--- src/rtl/code_conv_pipe.sv ---
// rtl/code_conv_pipe.sv - two-stage valid/ready binary/Gray/BCD/excess-3 code converter
// S1 captures word+mode, S2 holds the converted word; counters track delivered words.
module code_conv_pipe #(
    parameter int WIDTH = 4,
    parameter int CNT_W = 8
) (
    input  logic             clk,
    input  logic             rst_n,
    input  logic             in_valid,
    output logic             in_ready,
    input  logic [WIDTH-1:0] in_data,
    input  logic [1:0]       in_mode,
    output logic             out_valid,
    input  logic             out_ready,
    output logic [WIDTH-1:0] out_data,
    output logic             out_err,
    output logic [CNT_W-1:0] conv_cnt,
    output logic [CNT_W-1:0] err_cnt
);
    localparam int NIB = WIDTH / 4;

    logic             r_s1_valid;
    logic [WIDTH-1:0] r_s1_data;
    logic [1:0]       r_s1_mode;
    logic             r_s2_valid;
    logic [WIDTH-1:0] r_s2_data;
    logic             r_s2_err;
    logic [CNT_W-1:0] r_conv_cnt;
    logic [CNT_W-1:0] r_err_cnt;

    logic             w_s2_load;
    logic             w_accept;
    logic             w_out_hs;
    logic [WIDTH-1:0] w_gray;
    logic [WIDTH-1:0] w_bin;
    logic [WIDTH-1:0] w_xs3;
    logic [WIDTH-1:0] w_bcd;
    logic             w_xs3_err;
    logic             w_bcd_err;
    logic [WIDTH-1:0] w_conv_data;
    logic             w_conv_err;

    assign w_s2_load = r_s1_valid && (!r_s2_valid || out_ready);
    assign in_ready  = !r_s1_valid || w_s2_load;
    assign w_accept  = in_valid && in_ready;
    assign w_out_hs  = r_s2_valid && out_ready;

    assign w_gray = r_s1_data ^ (r_s1_data >> 1);

    // Gray decode is a running XOR from the MSB down.
    always_comb begin
        logic [WIDTH-1:0] v_bin;
        v_bin = '0;
        v_bin[WIDTH-1] = r_s1_data[WIDTH-1];
        for (int i = WIDTH - 2; i >= 0; i--) begin
            v_bin[i] = v_bin[i+1] ^ r_s1_data[i];
        end
        w_bin = v_bin;
    end

    // Invalid digits are still converted modulo 16, only flagged.
    always_comb begin
        logic [3:0] v_nib;
        w_xs3     = '0;
        w_bcd     = '0;
        w_xs3_err = 1'b0;
        w_bcd_err = 1'b0;
        for (int n = 0; n < NIB; n++) begin
            v_nib = r_s1_data[4*n +: 4];
            w_xs3[4*n +: 4] = v_nib + 4'd3;
            w_bcd[4*n +: 4] = v_nib - 4'd3;
            if (v_nib > 4'd9) begin
                w_xs3_err = 1'b1;
            end
            if ((v_nib < 4'd3) || (v_nib > 4'd12)) begin
                w_bcd_err = 1'b1;
            end
        end
    end

    always_comb begin
        w_conv_data = w_gray;
        w_conv_err  = 1'b0;
        case (r_s1_mode)
            2'd0: begin
                w_conv_data = w_gray;
                w_conv_err  = 1'b0;
            end
            2'd1: begin
                w_conv_data = w_bin;
                w_conv_err  = 1'b0;
            end
            2'd2: begin
                w_conv_data = w_xs3;
                w_conv_err  = w_xs3_err;
            end
            default: begin
                w_conv_data = w_bcd;
                w_conv_err  = w_bcd_err;
            end
        endcase
    end

    always_ff @(posedge clk or negedge rst_n) begin
        if (!rst_n) begin
            r_s1_valid <= 1'b0;
            r_s1_data  <= '0;
            r_s1_mode  <= 2'd0;
        end else if (w_accept) begin
            r_s1_valid <= 1'b1;
            r_s1_data  <= in_data;
            r_s1_mode  <= in_mode;
        end else if (w_s2_load) begin
            r_s1_valid <= 1'b0;
        end
    end

    always_ff @(posedge clk or negedge rst_n) begin
        if (!rst_n) begin
            r_s2_valid <= 1'b0;
            r_s2_data  <= '0;
            r_s2_err   <= 1'b0;
        end else if (w_s2_load) begin
            r_s2_valid <= 1'b1;
            r_s2_data  <= w_conv_data;
            r_s2_err   <= w_conv_err;
        end else if (w_out_hs) begin
            r_s2_valid <= 1'b0;
        end
    end

    always_ff @(posedge clk or negedge rst_n) begin
        if (!rst_n) begin
            r_conv_cnt <= '0;
            r_err_cnt  <= '0;
        end else if (w_out_hs) begin
            if (r_conv_cnt != '1) begin
                r_conv_cnt <= r_conv_cnt + CNT_W'(1);
            end
            if (r_s2_err && (r_err_cnt != '1)) begin
                r_err_cnt <= r_err_cnt + CNT_W'(1);
            end
        end
    end

    assign out_valid = r_s2_valid;
    assign out_data  = r_s2_data;
    assign out_err   = r_s2_err;
    assign conv_cnt  = r_conv_cnt;
    assign err_cnt   = r_err_cnt;
endmodule

--- config.mk ---
export PLATFORM = asap7
export DESIGN_NAME = code_conv_pipe
export DESIGN_NICKNAME = d
export VERILOG_FILES = /design/src/rtl/code_conv_pipe.sv
export SDC_FILE = /design/constraint.sdc
export NUM_CORES = 1
export LEC_CHECK = 0
export ABC_AREA = 1
export BUFFER_PORTS_ARGS = -buffer_cell BUFx3_ASAP7_75t_R
export CELL_PAD_IN_SITES_DETAIL_PLACEMENT = 1
export CELL_PAD_IN_SITES_GLOBAL_PLACEMENT = 1
export CORE_ASPECT_RATIO = 1.1
export CORE_MARGIN = 1
export CORE_UTILIZATION = 51
export CORNER = TC
export CTS_BUF_LIST = BUFx8_ASAP7_75t_R
export CTS_CLUSTER_DIAMETER = 30
export DETAILED_ROUTE_END_ITERATION = 16
export PLACE_DENSITY_LB_ADDON = 0.1
export SYNTH_ARGS = -nofsm -noshare
export SYNTH_HDL_FRONTEND = slang
export SYNTH_SLANG_ARGS = --single-unit
--- constraint.sdc ---
# times in ps, capacitances in fF
create_clock -name clk -period 490 [get_ports clk]
set_clock_uncertainty 10 [all_clocks]
set_input_delay 0 -clock clk [delete_from_list [all_inputs] [get_ports clk]]
set_output_delay 0 -clock clk [all_outputs]
set_load 2 [all_outputs]
==> run_results.csv, run 1 <==
group,metric,value,unit
floorplan,io_pins,33,
timing,finalSetupTns,0,ps
route,dr.pass1.iters,2,
timing,fmax,3.974,GHz
clock_tree,cts.clk_slew.worst_paths,13,ps
run,cap_violations,0,
clock_tree,postCtsSetupBuffers,0,
final_layout,drive_above_1_share,0.3423,
global_route,grt_max_degree,30,
floorplan,die_area,92.53,um2
outcome,status,"completed",
setup_path,cp.arrival,270,ps
global_route,grt_pass1_vias,2097,
setup_path,worstSetupPathType,"reg -> reg",
floorplan,dieWidth,9.263,um
route,post-route-drc-count,0,
timing,slew_violations,0,
final_layout,num_antenna_cells,0,
global_route,grt_overflow,0,
final_layout,final_cell_mix,"37 x NAND2x1, 32 x BUFx3, 30 x INVx1, 29 x DFFASRHQNx1, 29 x TIEHIx1",
route,routed_wl,565,um
timing,rsz0062_at_grt,"false",
floorplan,core_area,56.66,um2
setup_path,start_kind,"flip-flop",
clock_tree,cts.sinks,29,
floorplan,core.rowCount,29,
route,drtIter0Drc,1,
placed_design,dpl_cell_area,34.58,um2
pwr,pwr-share-clk,0.206,
placed_design,place_congestion,0.5255,
logic_synthesis,yosysUniqueCellTypes,27,
final_layout,syn2layout_area_growth,25.96,%
route,ant_nets,0,
clock_tree,cts_max_level,2,
clock_tree,clock_path_buffers,2,
clock_tree,clkLatencyLatePin,46,ps
clock_tree,cts_tree,"done",
final_layout,finalNetCount,308,
floorplan,fp.dieH,9.989,um
logic_synthesis,yosys_register_bits,29,
setup_path,required,508,ps
route,routed_via_density,5.666,
pwr,power.leakage,25.00,nW
setup_path,rrSetupSlack,238,ps
pwr,switching_share,0.3980,
final_layout,fin_area,37.28,um2
logic_synthesis,avgSynthCellArea,0.1370,um2
clock_tree,root_buffer,"BUFx8",
global_route,grt_usage,0.08143,
pwr,intPower,195.1,uW
logic_synthesis,syn-instance-count,216,
pwr,p_comb_frac,0.462,
route,route.vias.total,2017,
final_layout,final_common_cell,"NAND2x1",
global_route,grt_pass1_wl,949,um
timing,slew_headroom,0.5932,
logic_synthesis,ys_seq_area_frac,0.3714,
placed_design,place_hpwl,411.2,um
pwr,pwr-share-seq,0.333,
clock_tree,numCtsBuffers,5,
hold_path,hp-class,"in -> reg",
pwr,power.density,8694,nW/um2
placed_design,io_buffers,32,
timing,period_share,0.5135,
setup_path,cp_max_fo,8,
timing,final.min_clock_period,251.6,ps
pwr,p_sw,129.0,uW
timing,hold_viol,0,
timing,setup_violations,0,
timing,tightest_slew,130.2,ps
logic_synthesis,syn_area,29.60,um2
setup_path,critPathCaptureType,"flip-flop",
pwr,irDropWorstVdd,2138,uV
logic_synthesis,yosysWarnings,1,
route,post_drt_wl_per_cell,1.587,um
floorplan,initial_core_util,0.5224,
## routing by layer
layer / vias to the layer above / track usage / wire, um / share of wire
M1: 789 / - / - / -
M2: 1140 / 0.1438 / 191 / 0.34
M3: 63 / 0.1992 / 331 / 0.59
M4: 25 / 0.02282 / 26 / 0.046
M5: 0 / 0.02456 / 16 / 0.028
M6: 0 / 0 / 0 / 0
M7: - / 0 / 0 / 0
## power by group through the flow
| stage | sequential (mW) | clock [mW] | combinational, mW |
|---|---|---|---|
| 2_1_floorplan | 0.102 | 0 | 0.122 |
| 3_3_place_gp | 0.108 | 0 | 0.145 |
| 3_5_place_dp | 0.109 | 0 | 0.146 |
| 4_1_cts | 0.108 | 0.0675 | 0.150 |
| 5_1_grt | 0.109 | 0.0696 | 0.157 |
| 6_report | 0.108 | 0.0667 | 0.150 |
## logic make-up after synthesis
kind of cell	after synthesis	share of synthesized area
flops	29	0.3714
simple gates	82	0.2837
buf+inv	44	0.08325
xor+xnor	17	0.09310
compound gates	43	0.1670
other cells	1	0.001478
## critical path, stage by stage, from the launching register on
cell and delay, ps:
DFFASRHQNx1 100, NOR2x2 28, INVx2 22, NAND2x2 13, XOR2x2 36, AOI21x1 10, AOI21x1 12
## per-stage QoR
stage	hold slack [ps]	total power [mW]	setup WS (ps)	instances	utilization
2_1_floorplan	-31.16	0.2233	255.4	244	-
3_3_place_gp	4.702	0.2539	244.2	327	0.6104
3_5_place_dp	5.021	0.2555	242.3	327	0.6104
4_1_cts	0.1786	0.3258	243.7	356	0.6580
5_1_grt	0.0001457	0.3362	232.3	356	0.6580
6_report	0.5442	0.3241	238.4	356	0.6580
## final timing paths
| check | from | endpoint | cells after the start |
|---|---|---|---|
| worst min register to register | out_err | out_err | 1 |
| min in group asynchronous | rst_n | err_cnt[2] | 4 |
| worst min-delay path | in_data[0] | r_s1_data[0] | 4 |
| max in group asynchronous | rst_n | out_valid | 4 |
| worst max-delay path | r_s1_data[1] | out_data[3] | 6 |
| worst max register to register | r_s1_data[1] | out_data[3] | 6 |
## cells in the mapped netlist (all sizes together)
master,count,area share
NAND2,40,0.12
INV,37,0.059
NOR2,30,0.10
DFFASRHQN,29,0.37
XOR2,16,0.088
OAI21,15,0.059
AOI21,12,0.047
AO21,11,0.034
BUF,7,0.025
NOR3,4,0.022
AOI211,3,0.018
NAND3,3,0.016
AND2,2,0.0079
AND3,2,0.0059
AOI22,1,0.0049
OA21,1,0.0034
OR3,1,0.0034
TIEHI,1,0.0015
XNOR2,1,0.0054
## flip-flops by register name (all words and copies together), names as in the netlist
signal,cells
conv_cnt,8
err_cnt,8
out_data,4
out_err,1
out_valid,1
r_s1_data,4
r_s1_mode,2
r_s1_valid,1
## what timing repair did
item / 4_1_cts / 5_1_grt
hold endpoints to repair: 38 / 0
hold buffers: 22 / 0
gates resized for setup: 0 / 0
## cell type report
cell class,count,area [um2]
Fill cell,470,19.38
Multi-Input combinational cell,142,16.10
Sequential cell,29,10.99
Timing Repair Buffer,54,4.403
Inverter,37,1.735
Tap cell,58,1.691
Tie cell,29,1.268
Clock buffer,6,1.050
Clock inverter,1,0.04374
No activity file was read; power rests on OpenSTA's default activity.
==> run 2, diff against run 1 <==
ABC_AREA = 0   (was 1)
CORE_UTILIZATION = 42   (was 51)
clock period = 220 ps   (was 490 ps; I/O delays follow)
==> run 2 against run 1 <==
Against the previous run: the run now ends with setup timing unresolved; combinational power rose to 2.9 times the previous value; fmax up 1.7%; final cell count up 1.1%; register-to-register slack worse by 270 ps; die area up 0.68%; clock power up 110%; power rose to 2.6 times the previous value; critical path depth down 2; worst hold slack better by 6.1 ps; global-route usage up 0.33 points; critical endpoint is now conv_cnt[1].
==> run_results.csv, run 2 <==
group,metric,value,unit
clock_tree,clock_path_buffers,2,
floorplan,initial_core_util,0.4339,
logic_synthesis,ys_seq_area_frac,0.4472,
floorplan,die_area,93.15,um2
timing,hold_viol,0,
placed_design,place_congestion,0.5615,
route,route.vias.total,2093,
clock_tree,cts_max_level,2,
run,cap_violations,0,
logic_synthesis,yosys_register_bits,29,
logic_synthesis,yosysWarnings,1,
pwr,switching_share,0.3521,
floorplan,core_area,56.66,um2
route,drtIter0Drc,31,
timing,rsz0062_at_grt,"true",
floorplan,fp.dieH,10.02,um
route,post-route-drc-count,0,
pwr,power.leakage,27.24,nW
timing,finalSetupTns,-322.1,ps
setup_path,r2r_end,"conv_cnt[1]",
pwr,p_sw,297.2,uW
route,dr.pass1.iters,4,
setup_path,rrSetupSlack,-27,ps
route,routed_wl,628,um
route,routed_via_density,5.814,
placed_design,io_buffers,32,
global_route,grt_pass1_vias,2139,
timing,fin_ws,-27.34,ps
global_route,grt_overflow,0,
outcome,status,"complete, but fails checks",
final_layout,drive_above_1_share,0.4735,
clock_tree,cts_tree,"done",
floorplan,core.rowCount,29,
timing,period_share,1.124,
clock_tree,clkLatencyLatePin,47,ps
final_layout,final_common_cell,"BUFx3",
final_layout,utilization,0.6482,
logic_synthesis,yosysTopAreaCellShare,0.4472,
logic_synthesis,yosysTopAreaCell,"DFFASRHQNx1",
clock_tree,numCtsBuffers,5,
pwr,irDropWorstVdd,4140,uV
setup_path,start_kind,"flip-flop",
setup_path,regToRegStartpoint,"conv_cnt[2]",
global_route,grt_max_degree,30,
pwr,p_total,844.0,uW
final_layout,final_cell_mix,"67 x BUFx3, 33 x INVx1, 29 x DFFASRHQNx1, 29 x TIEHIx1, 26 x BUFx2",
pwr,power.density,22980,nW/um2
setup_path,critPathCaptureType,"flip-flop",
clock_tree,cts.clk_slew.worst_paths,14,ps
logic_synthesis,yosysUniqueCellTypes,31,
outcome,violations,"setup timing",
placed_design,dpl_cell_area,32.69,um2
final_layout,num_antenna_cells,0,
pwr,pwr-share-seq,0.312,
setup_path,worstSetupPathType,"reg -> reg",
floorplan,io_pins,33,
setup_path,reg2reg_depth,4,
logic_synthesis,yosysMostFrequentCell,"INVx1",
setup_path,crit_buf_inv,0,
setup_path,slowest_delay,62,ps
setup_path,slowest_stage,"DFFASRHQNx1",
pwr,intPower,546.8,uW
clock_tree,root_buffer,"BUFx8",
timing,tightest_slew,140.3,ps
logic_synthesis,async_flop_share,1.000,
logic_synthesis,ys.flop_type,"DFFASRHQNx1",
logic_synthesis,syn_area,24.58,um2
final_layout,syn2layout_area_growth,49.41,%
timing,slew_headroom,0.5615,
timing,setup_violations,24,
global_route,grt_pass1_wl,1005,um
global_route,grt_usage,0.08473,
logic_synthesis,avgSynthCellArea,0.1397,um2
placed_design,place_ws,-32.30,ps
pwr,p_comb_frac,0.523,
setup_path,cp_max_fo,4,
setup_path,cp_cell_sequence,"OR4x1 -> OR5x1 -> AND2x2 -> XNOR2x2",
route,ant_nets,0,
final_layout,fin_area,36.73,um2
hold_path,hp-class,"in -> async",
final_layout,finalNetCount,311,
logic_synthesis,syn-instance-count,176,
timing,fmax,4.043,GHz
route,post_drt_wl_per_cell,1.744,um
setup_path,required,240,ps
pwr,pwr-share-clk,0.165,
timing,slew_violations,0,
logic_synthesis,synth_area_leaders,"DFFASRHQNx1 45%, INVx1 5.7%, NOR2x1 4.6%, XNOR2x2 4.6%, AO21x1 3.9%",
timing,final.min_clock_period,247.3,ps
clock_tree,cts.sinks,29,
logic_synthesis,netlist_top_cells_count,"32 x INVx1, 29 x DFFASRHQNx1, 13 x NOR2x1, 11 x AO21x1",
setup_path,path_delay_family,"simple AND/OR/NAND/NOR gates",
placed_design,place_hpwl,401.8,um
final_layout,fillers,474,
floorplan,dieWidth,9.294,um
setup_path,cp.arrival,267,ps
run 2: cell types whose count changed after synthesis, sizes merged, moves of 8 or more:
| cell | before | now |
|---|---|---|
| NAND2 | 40 | 9 |
| NOR2 | 30 | 13 |
| XOR2 | 16 | 3 |
| OAI21 | 15 | 5 |
| AOI21 | 12 | 3 |
| OA21 | 1 | 9 |
run 2: logic make-up after synthesis:
group	synth area share
XOR/XNOR	0.07236
other	0.001779
flip-flops	0.4472
AO/OA/AOI/OAI	0.1738
buffers and inverters	0.08778
AND/OR/NAND/NOR	0.2171
run 2: layer usage:
layer	routed length, um	vias up	track usage
M3	349	103	0.1937
M6	0	0	0
M2	222	1176	0.1612
M5	15	0	0.02346
M7	0	-	0
M4	40	16	0.03051
M1	-	798	-
run 2: tightest hold or removal path, stage by stage:
cell and delay (ps):
BUFx2 13, BUFx2 17, BUFx3 15, BUFx2 56
run 2: power groups by stage:
| stage | sequential [mW] | clock, mW | combinational, mW |
|---|---|---|---|
| 2_1_floorplan | 0.276 | 0 | 0.234 |
| 3_3_place_gp | 0.265 | 0 | 0.402 |
| 3_5_place_dp | 0.267 | 0 | 0.410 |
| 4_1_cts | 0.263 | 0.139 | 0.436 |
| 5_1_grt | 0.266 | 0.145 | 0.462 |
| 6_report | 0.263 | 0.139 | 0.441 |
run 2: worst max path at each step:
stage,start,endpoint,slack (ps),cells after the start
global placement,err_cnt[1],err_cnt[2],-27,4
floorplan,err_cnt[0],err_cnt[3],-43,4
finish,conv_cnt[2],conv_cnt[1],-27,4
global route,conv_cnt[2],conv_cnt[1],-32,4
CTS,conv_cnt[2],conv_cnt[1],-25,4
detailed placement,err_cnt[1],err_cnt[3],-32,4
run 2: metrics by stage:
| stage | hold WS, ps | std cells |
|---|---|---|
| after global placement | 4.271 | 318 |
| after floorplan | -31.16 | 204 |
| after CTS | 6.621 | 358 |
| after global routing | 8.222 | 360 |
| after detailed placement | 4.134 | 318 |
| final | 6.629 | 360 |
run 2: timing repair:
item | CTS | global route
resized for setup | 6 | 2
setup endpoints to repair | 22 | 28
cloned | 0 | 1
pin swaps | 20 | 6
setup buffers | 6 | 1
hold buffers | 26 | 0
hold endpoints to repair | 39 | 0
run 2: cell type report:
cell class,instances,area [um2],share of cell area
tie,29,1.268,0.03454
sequential,29,10.99,0.2993
multi-input combinational,105,11.71,0.3188
tap,58,1.691,0.04605
clock buffer,5,0.8748,0.02382
inverter,32,1.400,0.03811
timing repair buffer,99,8.631,0.2350
clock inverter,3,0.1604,0.004367
==> run 3, diff against run 2 <==
CORE_MARGIN = not set   (was 1)
PLACE_DENSITY = 0.82   (was not set)
PLACE_DENSITY_LB_ADDON = not set   (was 0.1)
SETUP_SLACK_MARGIN = 30.0   (was not set)
==> run 3 against run 2 <==
Against the previous run: the run still ends with setup timing unresolved; via count rose by 8.8%; fmax shrank 2.9%; utilization up 2.9 points; critical path depth is the same; first-iteration DRC count increased by 32%; sequential cell count unchanged; setup slack worse by 7.5 ps; non-clock buffer count is 7 higher; combinational power up 14%; power grew 6.9%; sequential power is essentially flat; clock power about the same; highest routed layer unchanged.
==> run_results.csv, run 3 (synthesized netlist as in run 2, its figures left out) <==
group,metric,value,unit
timing,fmax,3.924,GHz
route,post-route-drc-count,0,
setup_path,worstSetupStartpoint,"err_cnt[1]",
setup_path,regToRegStartpoint,"err_cnt[1]",
timing,tightest_slew,131.0,ps
pwr,p_sw,325.8,uW
floorplan,fp.dieH,10.02,um
floorplan,initial_core_util,0.4339,
final_layout,final_cell_mix,"64 x BUFx3, 29 x DFFASRHQNx1, 29 x TIEHIx1, 28 x INVx1, 26 x BUFx2",
route,ant_nets,0,
timing,rsz0062_at_grt,"true",
pwr,power.density,23500,nW/um2
global_route,grt_pass1_wl,1092,um
pwr,intPower,576.3,uW
final_layout,multi_input_area,11.94,um2
hold_path,hp-class,"in -> reg",
global_route,grt_max_degree,30,
final_layout,drive_above_1_share,0.5130,
timing,fin_ws,-34.85,ps
setup_path,start_kind,"flip-flop",
final_layout,utilization,0.6776,
final_layout,fillers,448,
pwr,irDropWorstVdd,4803,uV
clock_tree,root_buffer,"BUFx8",
route,dr.pass1.iters,4,
final_layout,finalNetCount,317,
placed_design,io_buffers,32,
final_layout,seqCellArea,10.99,um2
floorplan,die_area,93.15,um2
pwr,pwr-share-seq,0.291,
pwr,p_total,902.1,uW
clock_tree,clkLatencyLatePin,47,ps
clock_tree,cts.clk_slew.worst_paths,14,ps
pwr,power.leakage,29.86,nW
final_layout,syn2layout_area_growth,56.17,%
setup_path,cp.arrival,285,ps
timing,slew_violations,0,
clock_tree,cts.sinks,29,
pwr,p_comb_frac,0.557,
hold_path,hold_path.startpoint,"out_ready",
route,post_drt_wl_per_cell,2.273,um
clock_tree,numCtsBuffers,5,
pwr,switching_share,0.3611,
outcome,violations,"setup timing",
global_route,grt_usage,0.09381,
timing,final.min_clock_period,254.8,ps
route,routed_wl,832,um
floorplan,dieWidth,9.294,um
global_route,grt_pass1_vias,2195,
setup_path,slowest_stage,"OR5x1",
setup_path,slowest_delay,64,ps
final_layout,finalNonFillerCells,366,
setup_path,cp_max_fo,4,
run,cap_violations,0,
setup_path,required,251,ps
timing,hold_viol,0,
route,routed_via_density,6.221,
final_layout,num_antenna_cells,0,
route,route.vias.total,2277,
clock_tree,cts_max_level,2,
timing,finalSetupTns,-470.7,ps
setup_path,cp_cell_sequence,"OR4x1 -> OR5x1 -> OR4x1 -> OA21x2",
setup_path,crit_top_cell,"OR4x1",
pwr,pwr-share-clk,0.152,
placed_design,place_ws,-38.80,ps
placed_design,place_congestion,0.5104,
timing,slew_headroom,0.5908,
clock_tree,cts_tree,"done",
outcome,status,"complete, but fails checks",
placed_design,place_hpwl,363.7,um
setup_path,critPathCaptureType,"flip-flop",
timing,period_share,1.158,
setup_path,worstSetupPathType,"reg -> reg",
floorplan,core_area,56.66,um2
floorplan,io_pins,33,
route,drtIter0Drc,41,
floorplan,core.rowCount,29,
global_route,grt_overflow,0,
timing,setup_violations,28,
final_layout,final_common_cell,"BUFx3",
clock_tree,clock_path_buffers,2,
placed_design,dp_cells,315,
## run 3: cell types whose count changed in the layout (fill, tap and decap cells not counted), moves of 3 or more
cell	before	now
BUFx3	67	64
BUFx6f	6	14
INVx1	33	28
INVx3	0	3
NOR2x1	12	9
NOR2x2	1	4
## run 3: path summary, 6_finish.rpt
| kind | end | slack (ps) | cells past startpoint |
|---|---|---|---|
| worst max-delay path | err_cnt[6] | -35 | 4 |
| worst min-delay path | out_valid | 11 | 5 |
| worst max register to register | err_cnt[6] | -35 | 4 |
| worst min register to register | out_data[1] | 51 | 1 |
| max in group asynchronous | out_data[0] | 158 | 4 |
| min in group asynchronous | conv_cnt[7] | 12 | 4 |
## run 3: final cells by class
class	instances	share of cell area
tie cells	29	0.03304
multi-input cells	104	0.3111
clock inverters	3	0.003418
well taps	58	0.04406
clock buffers	5	0.02279
repair buffers	106	0.2583
inverters	32	0.04102
flip-flops and latches	29	0.2864
## run 3: critical path, delay by kind of cell (launching register included)
family / cells / cell delay [ps]
simple gates: 3 / 158
flops: 1 / 61
compound gates: 1 / 19
## run 3: layer usage
metal,wire length (um),vias to the layer above,global-route usage
M7,0,-,0
M6,0,0,0
M5,28,0,0.02484
M4,74,30,0.03313
M3,459,165,0.2155
M2,269,1273,0.1790
M1,-,809,-
## run 3: metrics by stage
step           hold WS [ps]  instance area (um2)
2_1_floorplan        -31.16                26.07
3_3_place_gp          3.477                32.50
3_5_place_dp          3.852                32.50
4_1_cts               8.311                36.86
5_1_grt               12.60                38.39
6_report              11.05                38.39
## run 3: timing repair
| action | CTS | global route |
|---|---|---|
| resized for setup | 13 | 24 |
| hold endpoints to repair | 39 | 0 |
| setup buffers | 10 | 7 |
| setup endpoints to repair | 29 | 31 |
| hold buffers | 26 | 0 |
| pin swaps | 26 | 13 |
## run 3: power groups by stage
stage                     clock (mW)  combinational, mW  sequential [mW]
final                          0.137              0.503            0.262
after global routing           0.143              0.520            0.265
after CTS                      0.135              0.438            0.259
after detailed placement           0              0.411            0.263
after global placement             0              0.406            0.261
after floorplan                    0              0.235            0.276
